$ cat config.mk
export PLATFORM = ihp-sg13g2
export DESIGN_NAME = tpu_host_seq
export DESIGN_NICKNAME = d
export VERILOG_FILES = /design/src/rtl/tpu_pkg.sv /design/src/rtl/tpu_out_reg.sv /design/src/rtl/tpu_host_seq.sv
export SDC_FILE = /design/constraint.sdc
export NUM_CORES = 1
export LEC_CHECK = 0
export BUFFER_PORTS_ARGS = -buffer_cell sg13g2_buf_4
export CAP_MARGIN = 20
export CORE_MARGIN = 18
export CORE_UTILIZATION = 50
export DETAILED_ROUTE_END_ITERATION = 8
export PLACE_DENSITY = 0.88
export SLEW_MARGIN = 20
export SYNTH_ARGS = -nofsm -noshare
export SYNTH_HDL_FRONTEND = slang
export SYNTH_HIERARCHICAL = 1
export SYNTH_SLANG_ARGS = --single-unit
export TNS_END_PERCENT = 1
$ cat constraint.sdc
create_clock -name clk -period 2 [get_ports clk]
set_input_delay 0.2 -clock clk [delete_from_list [all_inputs] [get_ports clk]]
set_output_delay 0.2 -clock clk [all_outputs]
set_load 0.01 [all_outputs]
$ cat src/rtl/tpu_pkg.sv
// tpu_pkg: host opcodes, TPU memory map and sequencer states
package tpu_pkg;
  typedef enum logic [2:0] {
    LOAD_A = 3'd0,
    LOAD_B = 3'd1,
    LOAD_C = 3'd2,
    MATMUL = 3'd3,
    READ_C = 3'd4
  } op_e;
  typedef enum logic [2:0] {IDLE, WRITE, START, WAIT, READ} state_e;
  localparam logic [15:0] BASE_A  = 16'h0100;
  localparam logic [15:0] BASE_B  = 16'h0200;
  localparam logic [15:0] BASE_C  = 16'h0300;
  localparam logic [15:0] BASE_MM = 16'h0400;
endpackage

$ cat src/rtl/tpu_out_reg.sv
// tpu_out_reg: one-entry valid/ready output register
module tpu_out_reg #(
  parameter int W = 64
) (
  input  logic         clk,
  input  logic         rst,
  input  logic         load,
  input  logic [W-1:0] d,
  input  logic         ready,
  output logic         valid,
  output logic [W-1:0] q
);
  always_ff @(posedge clk)
    if (rst) begin
      valid <= 1'b0;
      q <= '0;
    end else begin
      valid <= load || (valid && !ready);
      if (load) q <= d;
    end
endmodule

$ cat src/rtl/tpu_host_seq.sv
// tpu_host_seq: turns host opcodes and data beats into TPU MMIO accesses
module tpu_host_seq
  import tpu_pkg::*;
#(
  parameter int BITS_AB   = 8,
  parameter int BITS_C    = 16,
  parameter int DIM       = 8,
  parameter int ADDRW     = 16,
  parameter int DATAW     = 64,
  parameter int MM_CYCLES = 3*DIM
) (
  input  logic             clk,
  input  logic             rst,
  input  logic             cmd_valid,
  output logic             cmd_ready,
  input  logic [2:0]       cmd_op,
  input  logic             din_valid,
  output logic             din_ready,
  input  logic [DATAW-1:0] din_data,
  output logic             dout_valid,
  input  logic             dout_ready,
  output logic [DATAW-1:0] dout_data,
  output logic             busy,
  output logic [ADDRW-1:0] tpu_addr,
  output logic             tpu_r_w,
  output logic [DATAW-1:0] tpu_dataIn,
  input  logic [DATAW-1:0] tpu_dataOut
);
  localparam int AB_BEATS = DIM*DIM*BITS_AB/DATAW;
  localparam int C_BEATS  = DIM*DIM*BITS_C/DATAW;
  localparam int CW = $clog2(C_BEATS);
  localparam int WW = $clog2(MM_CYCLES+1);
  state_e state;
  op_e op, nop;
  logic [CW-1:0] cnt;
  logic [WW-1:0] wcnt;
  logic drain, cap, last, wr_beat;
  logic [ADDRW-1:0] base, off;
  assign nop = op_e'(cmd_op);
  assign cmd_ready = state == IDLE;
  assign busy = state != IDLE;
  assign din_ready = state == WRITE;
  assign wr_beat = state == WRITE && din_valid;
  assign cap = state == READ && !drain && (!dout_valid || dout_ready);
  assign last = cnt == CW'((op == LOAD_A || op == LOAD_B ? AB_BEATS : C_BEATS) - 1);
  // C rows are two consecutive beats, so every region advances one beat-width per count
  assign off = ADDRW'(cnt) * ADDRW'(DATAW/8);
  assign base = op == LOAD_A ? ADDRW'(BASE_A) : op == LOAD_B ? ADDRW'(BASE_B) : ADDRW'(BASE_C);
  assign tpu_r_w = wr_beat || state == START;
  assign tpu_addr = state == START ? ADDRW'(BASE_MM) :
                    (wr_beat || (state == READ && !drain)) ? base + off : '0;
  assign tpu_dataIn = state == WRITE ? din_data : '0;
  always_ff @(posedge clk)
    if (rst) begin
      state <= IDLE;
      op <= LOAD_A;
      cnt <= '0;
      wcnt <= '0;
      drain <= 1'b0;
    end else
      case (state)
        IDLE: if (cmd_valid) begin
          op <= nop;
          cnt <= '0;
          drain <= 1'b0;
          state <= nop inside {LOAD_A, LOAD_B, LOAD_C} ? WRITE :
                   nop == MATMUL ? START : nop == READ_C ? READ : IDLE;
        end
        WRITE: if (din_valid) begin
          cnt <= cnt + CW'(1);
          if (last) state <= IDLE;
        end
        START: begin
          wcnt <= '0;
          state <= WAIT;
        end
        WAIT: if (wcnt == WW'(MM_CYCLES-1)) state <= IDLE; else wcnt <= wcnt + WW'(1);
        READ: begin
          if (cap) begin
            cnt <= cnt + CW'(1);
            if (last) drain <= 1'b1;
          end
          if (drain && !dout_valid) state <= IDLE;
        end
        default: state <= IDLE;
      endcase
  tpu_out_reg #(.W(DATAW)) u_out (
    .clk(clk),
    .rst(rst),
    .load(cap),
    .d(tpu_dataOut),
    .ready(dout_ready),
    .valid(dout_valid),
    .q(dout_data)
  );
endmodule

==> metrics, run 1 <==
Via Count=4499; Post-CTS Setup Inserts=0; slew at the pin closest to its max-slew limit=0.419 ns; area grow syn2layout=59.3%; Avg Vias per Cell=4.98; Synth area leader=dfrbpq_1; largest delay contributor family on the critical path=simple AND/OR/NAND/NOR gates; crit path max-delay cell type=nor2_1; Pins Over Slew Limit=0; TritonCTS clock tree=done; synth warn=4; Avg Cell Area, Syn=16.5 sq um; Post-synth top flop=dfrbpq_1; area of the die=0.0268 sq mm; largest net degree at the start of global routing=17; final number of setup-violating endpoints=0; crit-path cells=nand2b_1, nor2_1, buf_1, buf_1, and2_1, buf_4; top cells by count, synth=dfrbpq_1 (81), nand2b_1 (74), nand2_1 (73); R2R setup slack=0.35 ns; Die W=164 um; CP bufs+invs=3; number of top-level pins=285; # port buffers=275; Netlist cell types=32; switching portion of total power=18.6%; Post-Syn Area=0.00816 sq mm; total grt overflow=0; FF+latch count, synth=81; cell-internal power=3.23 mW; failing checks=max-fanout violations; DP Worst Slack=0.383 ns; clock share of power=27.1%; peak supply drop=0.00477 V; antenna fix cells=0; core region area=0.0159 sq mm; initial core utilization=51.4%; Longest Clk Path Bufs=2; Tmin final=1.78 ns; Worst Setup Path Type=reg2out; Max stage delay on crit path=0.25 ns; initial antenna violation count=0; Fin Clk Skew=0.00294 ns; Post-DP HPWL=20100 um; dpl cell area=0.0125 sq mm; final wirelength=23300 um; register area share after synthesis=48.6%; DRT Pass-1 Iters=4; max_cap viols=0; vias in the first global route=4519; H-tree depth=4; post-DR wirelength/cell=25.8 um; Max Clock Freq=562 MHz; Clock Latency Late Sink=0.33 ns; run status=finished with violations; unrepaired setup endpoints after global routing=false; synthesized instance count=495; CTS Root Cell=buf_4; final hold vios=0; CP most frequent cell=buf_1; first-pass GRT wire length=33400 um; Iter 0 DRT Violations=193; CTS Buf Count=17; Filler Cells Inserted=598; Design Area, Final=0.0130 sq mm; CP required=1.80 ns; Flop pwr share=57.3%; Post-Place Cells=871; row count=33; TNS Setup=0 ns; Gate power share=15.7%; switching pwr=0.736 mW; CP Launch Type=flop; top-count cell post-synth=dfrbpq_1; share of layout cells above drive strength 1=37.8%; final net count=1027; clock-pin slew on the worst setup and hold paths=0.03 ns; number of routed nets with antenna violations=0; Non-Filler Instances=904; Yosys top cell area share=48.6%; leakage=307 nW; final routed DRC violation total=0; Max Fanout on Critical Path=8; CTS sink cnt=81; Slew headroom=83.3%; pwr/cell area=305 mW/mm^2; Tapcells=0; Total GRT Usage=11.4%; period utilisation layout=89.0%; Hold Path Class=in2reg; Die H=164 um; Critical Path AT=1.58 ns; max-fanout violation count=1; Final WS setup=0.220 ns; GP Congestion=0.625; CP Capture Type=output port; Area contributors post-synth=dfrbpq_1 (49%), nand2b_1 (8.2%), a21oi_2 (8.0%)
layer usage:
metal | GRT usage, % | up-vias | wire, um
Metal3 | 19.0 | 79 | 11100
Metal1 | - | 2376 | -
Metal4 | 0.224 | 2 | 337
Metal5 | 0 | - | 6
Metal2 | 27.4 | 2042 | 11900
area by class of cell:
cell class / instances / area (sq um) / area share (%)
clock buffers: 17 / 392 / 3.01
flip-flops and latches: 81 / 3970 / 30.5
repair buffers: 331 / 4430 / 34.0
inverters: 14 / 76.2 / 0.586
clock inverters: 15 / 81.6 / 0.628
tie cells: 90 / 653 / 5.02
multi-input cells: 356 / 3410 / 26.2
what timing repair did:
| item | in CTS | in global routing |
|---|---|---|
| gates resized for setup | 0 | 0 |
| hold endpoints to repair | 0 | 1 |
| hold buffers | 0 | 1 |
cells by family after synthesis:
group           Yosys count  share of synthesized area (%)
compound gates           93                           13.7
xor+xnor                  2                          0.356
mux                       3                          0.667
simple gates            258                           27.0
other cells               3                          0.267
buf+inv                  55                           9.40
flops                    81                           48.6
through the flow:
step | power (mW) | hold slack [ns] | util (%)
floorplan | 2.57 | 0.259 | -
global placement | 2.89 | 0.292 | 78.9
detailed placement | 2.91 | 0.297 | 78.9
CTS | 3.98 | 0.0132 | 81.9
global route | 4.11 | 0.00599 | 82.0
finish | 3.97 | 0.0385 | 82.0
sequential cells by signal, indices dropped and copies added, names as in the netlist:
| signal | cells |
|---|---|
| cnt | 4 |
| drain | 1 |
| op | 3 |
| state | 3 |
| u_out/q | 64 |
| u_out/valid | 1 |
| wcnt | 5 |
cells in the final DEF, fill, tap and decap left out:
master,instances
a21o_1,2
and4_1,1
or2_2,1
a21oi_2,45
buf_2,2
nand3_1,9
dfrbpq_1,81
nand2_1,73
tielo,9
nor4_1,4
nor2_1,18
a22oi_1,5
inv_1,29
nand2b_1,74
xnor2_1,1
or2_1,1
dlygate4sd3_1,1
and3_1,1
and2_1,67
a21oi_1,33
mux2_1,3
nand4_1,2
nor2b_2,1
tiehi,81
nor2b_1,1
nor3_1,5
xor2_1,1
a221oi_1,3
buf_8,17
buf_1,52
o21ai_1,5
buf_4,276
power by group through the flow:
stage / Combinational [mW] / Clock (mW) / Sequential (mW)
detailed placement: 0.611 / 0 / 2.30
finish: 0.621 / 1.07 / 2.27
CTS: 0.614 / 1.09 / 2.27
floorplan: 0.277 / 0 / 2.30
global placement: 0.595 / 0 / 2.29
global route: 0.664 / 1.17 / 2.27
tightest hold or removal path: cells and delay by family:
kind / cells / cell delay (ns)
and+or+nand+nor: 1 / 0.03
buffers and inverters: 1 / 0.06
AOI/OAI and AO/OA: 1 / 0.05
worst paths after layout:
kind,start,end,cells after the start
worst max-delay path,state[2]$_SDFFE_PP0P_,tpu_dataIn[32],6
worst min-delay path,tpu_dataOut[63],u_out/q[63]$_SDFFE_PP0P_,3
worst max register to register,state[0]$_SDFFE_PP0P_,u_out/q[7]$_SDFFE_PP0P_,8
worst min register to register,op[2]$_SDFFE_PP0P_,op[2]$_SDFFE_PP0P_,2
Power figures use the tool's default switching activity.
==> run 2: changes to the inputs <==
- ABC_AREA: unset -> 1
- CORE_UTILIZATION: 50 -> 51
==> metrics, run 2 <==
run status=finished with violations; failing checks=max-fanout violations; Iter 0 DRT Violations=230 (+19%); Tmin final=1.80 ns (+0.0229 ns); antenna fix cells=0 (unchanged); area grow syn2layout=53.8%; CP Launch Type=flop; unrepaired setup endpoints after global routing=false; multiplexer share of the synthesized area=0% (-0.67 points); DP Worst Slack=0.345 ns (-0.0380 ns); final number of setup-violating endpoints=0 (unchanged); Via Count=4521 (+0.49%); final hold vios=0 (unchanged); Slew headroom=89.6% (+6.3 points); Max Clock Freq=555 MHz (-1.3%); Register-to-Register Path Depth=10 (+2); simple-gate area share of the yosys netlist=39.7% (+13 points); Die W=166 um (+1.4%); Longest Clk Path Bufs=2 (unchanged); leakage=332 nW (+8.4%); R2R Path End=u_out/q[3]$_SDFFE_PP0P_; Fin Clk Skew=0.00453 ns (+0.00159 ns); post-synthesis xor/xnor area fraction=0.336% (-0.019 points); CTS Buf Count=17 (unchanged); Pins Over Slew Limit=0 (unchanged); Post-synth top flop=dfrbpq_1; Critical Path AT=1.60 ns (+0.02 ns); Post-Syn Area=0.00863 sq mm (+5.8%); row count=34 (+3.0%); largest net degree at the start of global routing=17 (unchanged); Avg Vias per Cell=4.97 (-0.17%); Yosys top cell area share=46.0% (-2.7 points); Final WS setup=0.197 ns (-0.0229 ns); clock-pin slew on the worst setup and hold paths=0.04 ns (about the same); synth warn=4 (unchanged); TNS Setup=0 ns (unchanged); CTS Root Cell=buf_4; Max Fanout on Critical Path=8 (unchanged); initial core utilization=51.8% (+0.39 points); Die H=166 um (+1.4%); TritonCTS clock tree=done; register area share after synthesis=46.0% (-2.7 points); peak supply drop=0.00432 V (-9.6%); slew at the pin closest to its max-slew limit=0.261 ns (-0.158 ns); Largest regs=u_out/q (64), wcnt (5), cnt (4); Filler Cells Inserted=700 (+17%); Tapcells=0 (unchanged); GP Congestion=0.648 (+3.7%); Netlist cell types=27 (-16%); Clock Latency Late Sink=0.32 ns (about the same); CP required=1.80 ns (about the same); Area contributors post-synth=dfrbpq_1 (46%), nor3_2 (12%), nor2_2 (8.1%); post-CTS sizing=0 (unchanged); Avg Cell Area, Syn=16.9 sq um (+2.5%); Post-DP HPWL=21000 um (+4.4%); first-pass GRT wire length=35800 um (+7.1%); Hold Crit Depth=2 (-1); Hold Buf Count CTS=0 (unchanged); synthesized instance count=511 (+3.2%); commonest non-fill, non-tap cells in the layout=buf_4 (276), nor2_1 (82), dfrbpq_1 (81), tiehi (81), nor2b_1 (67); final routed DRC violation total=0 (unchanged); DRT Pass-1 Iters=4 (unchanged); initial antenna violation count=0 (unchanged); area of the die=0.0276 sq mm (+2.9%); Final Core Density=79.7% (-2.2 points); top-count cell post-synth=nor2_1; total chip power=6.74 mW (+70%); Min-Delay Endpoint=u_out/q[6]$_SDFFE_PP0P_; Hold Path Class=in2reg; Top reg by flops=u_out/q; R2R setup slack=0.30 ns (-0.05 ns); Worst Setup Path Type=reg2out; top cells by count, synth=nor2_1 (82), dfrbpq_1 (81), nor2b_1 (67); max FFs per register=64 (unchanged); pwr/cell area=508 mW/mm^2 (+67%); Synth area leader=dfrbpq_1; share of layout cells above drive strength 1=48.1% (+10 points); max_cap viols=0 (unchanged); vias in the first global route=4704 (+4.1%); # port buffers=275 (unchanged); max-fanout violation count=1 (unchanged); largest family of logic cells by synthesized area=simple AND/OR/NAND/NOR gates; H-tree depth=4 (unchanged); post-DR wirelength/cell=26.3 um (+2.1%); Hold Crit Start=rst; commonest non-fill, non-tap cell in the layout=buf_4; number of top-level pins=285 (unchanged); core region area=0.0167 sq mm (+5.0%); CTS sink cnt=81 (unchanged); final net count=1033 (+0.58%); Post-CTS Setup Inserts=0 (unchanged); RR Startpoint=state[0]$_SDFFE_PP0P_; total grt overflow=0 (unchanged); FF+latch count, synth=81 (unchanged); Total GRT Usage=11.6% (+0.14 points); CP Capture Type=output port; number of routed nets with antenna violations=0 (unchanged); period utilisation layout=90.2% (+1.1 points); compound-cell area share of the yosys netlist=3.07% (-11 points); final wirelength=24000 um (+2.8%); Critical path origin=state[2]$_SDFFE_PP0P_
run 2: cell count changes after synthesis, moves of 5 or more:
cell,previous run,this run
a21oi_1,33,21
a21oi_2,45,0
and2_1,67,1
buf_1,17,10
buf_2,7,2
buf_4,3,11
inv_1,14,25
nand2_1,73,17
nand2_2,0,11
nand2b_1,74,4
nor2_1,18,82
nor2_2,0,64
nor2b_1,1,67
nor3_2,0,63
run 2: worst max-delay path by stage:
stage                                     endpoint  slack, ns  cells after the start
final                               tpu_dataIn[26]       0.20                      9
after floorplan           u_out/q[10]$_SDFFE_PP0P_       0.81                      9
after global routing                tpu_dataIn[26]       0.08                      9
after global placement     u_out/q[8]$_SDFFE_PP0P_       0.46                     10
after detailed placement   u_out/q[3]$_SDFFE_PP0P_       0.34                     10
after CTS                           tpu_dataIn[26]       0.21                      9
run 2: stage by stage:
step,instances,instance area (sq um),hold slack [ns]
6_report,910,13300,0.0510
5_1_grt,910,13300,0.0214
4_1_cts,910,13300,0.0361
3_5_place_dp,878,12800,0.292
3_3_place_gp,878,12800,0.288
2_1_floorplan,598,9270,0.253
run 2: cell type report:
| class | instances | area [sq um] | share of cell area, % |
|---|---|---|---|
| Timing Repair Buffer | 317 | 4300 | 32.3 |
| Sequential cell | 81 | 3970 | 29.9 |
| Multi-Input combinational cell | 361 | 3720 | 28.0 |
| Tie cell | 90 | 653 | 4.92 |
| Clock buffer | 17 | 392 | 2.95 |
| Inverter | 29 | 172 | 1.30 |
| Clock inverter | 15 | 81.6 | 0.615 |
run 2: report_power, final:
group / switching [mW] / internal [mW] / total, mW
sequential: 0.179 / 2.74 / 2.92
combinational: 1.43 / 1.33 / 2.76
clock: 0.438 / 0.624 / 1.06
total: 2.05 / 4.70 / 6.74
run 2: worst max-delay path: stages (launching register included):
cell and delay, ns:
dfrbpq_1 0.25, inv_4 0.05, nand2_2 0.06, nor2_2 0.16, inv_1 0.07, buf_1 0.15, buf_1 0.15, buf_1 0.15
nor2b_1 0.11, buf_4 0.13
run 2: metal layers:
layer   share of wire (%)  GRT usage, %  wire length [um]  vias up
Metal1                  -             -                 -     2363
Metal2                 57          30.8             13600     2067
Metal3                 41          17.2              9850       89
Metal4                2.0             0               469        2
Metal5              0.063             0                15        -
run 2: cells by family (layout without fill, tap and decap cells):
group / after synthesis / after routing
compound gates: 29 / 29
buf+inv: 66 / 378
xor+xnor: 2 / 2
flops: 81 / 81
simple gates: 330 / 330
other cells: 3 / 90
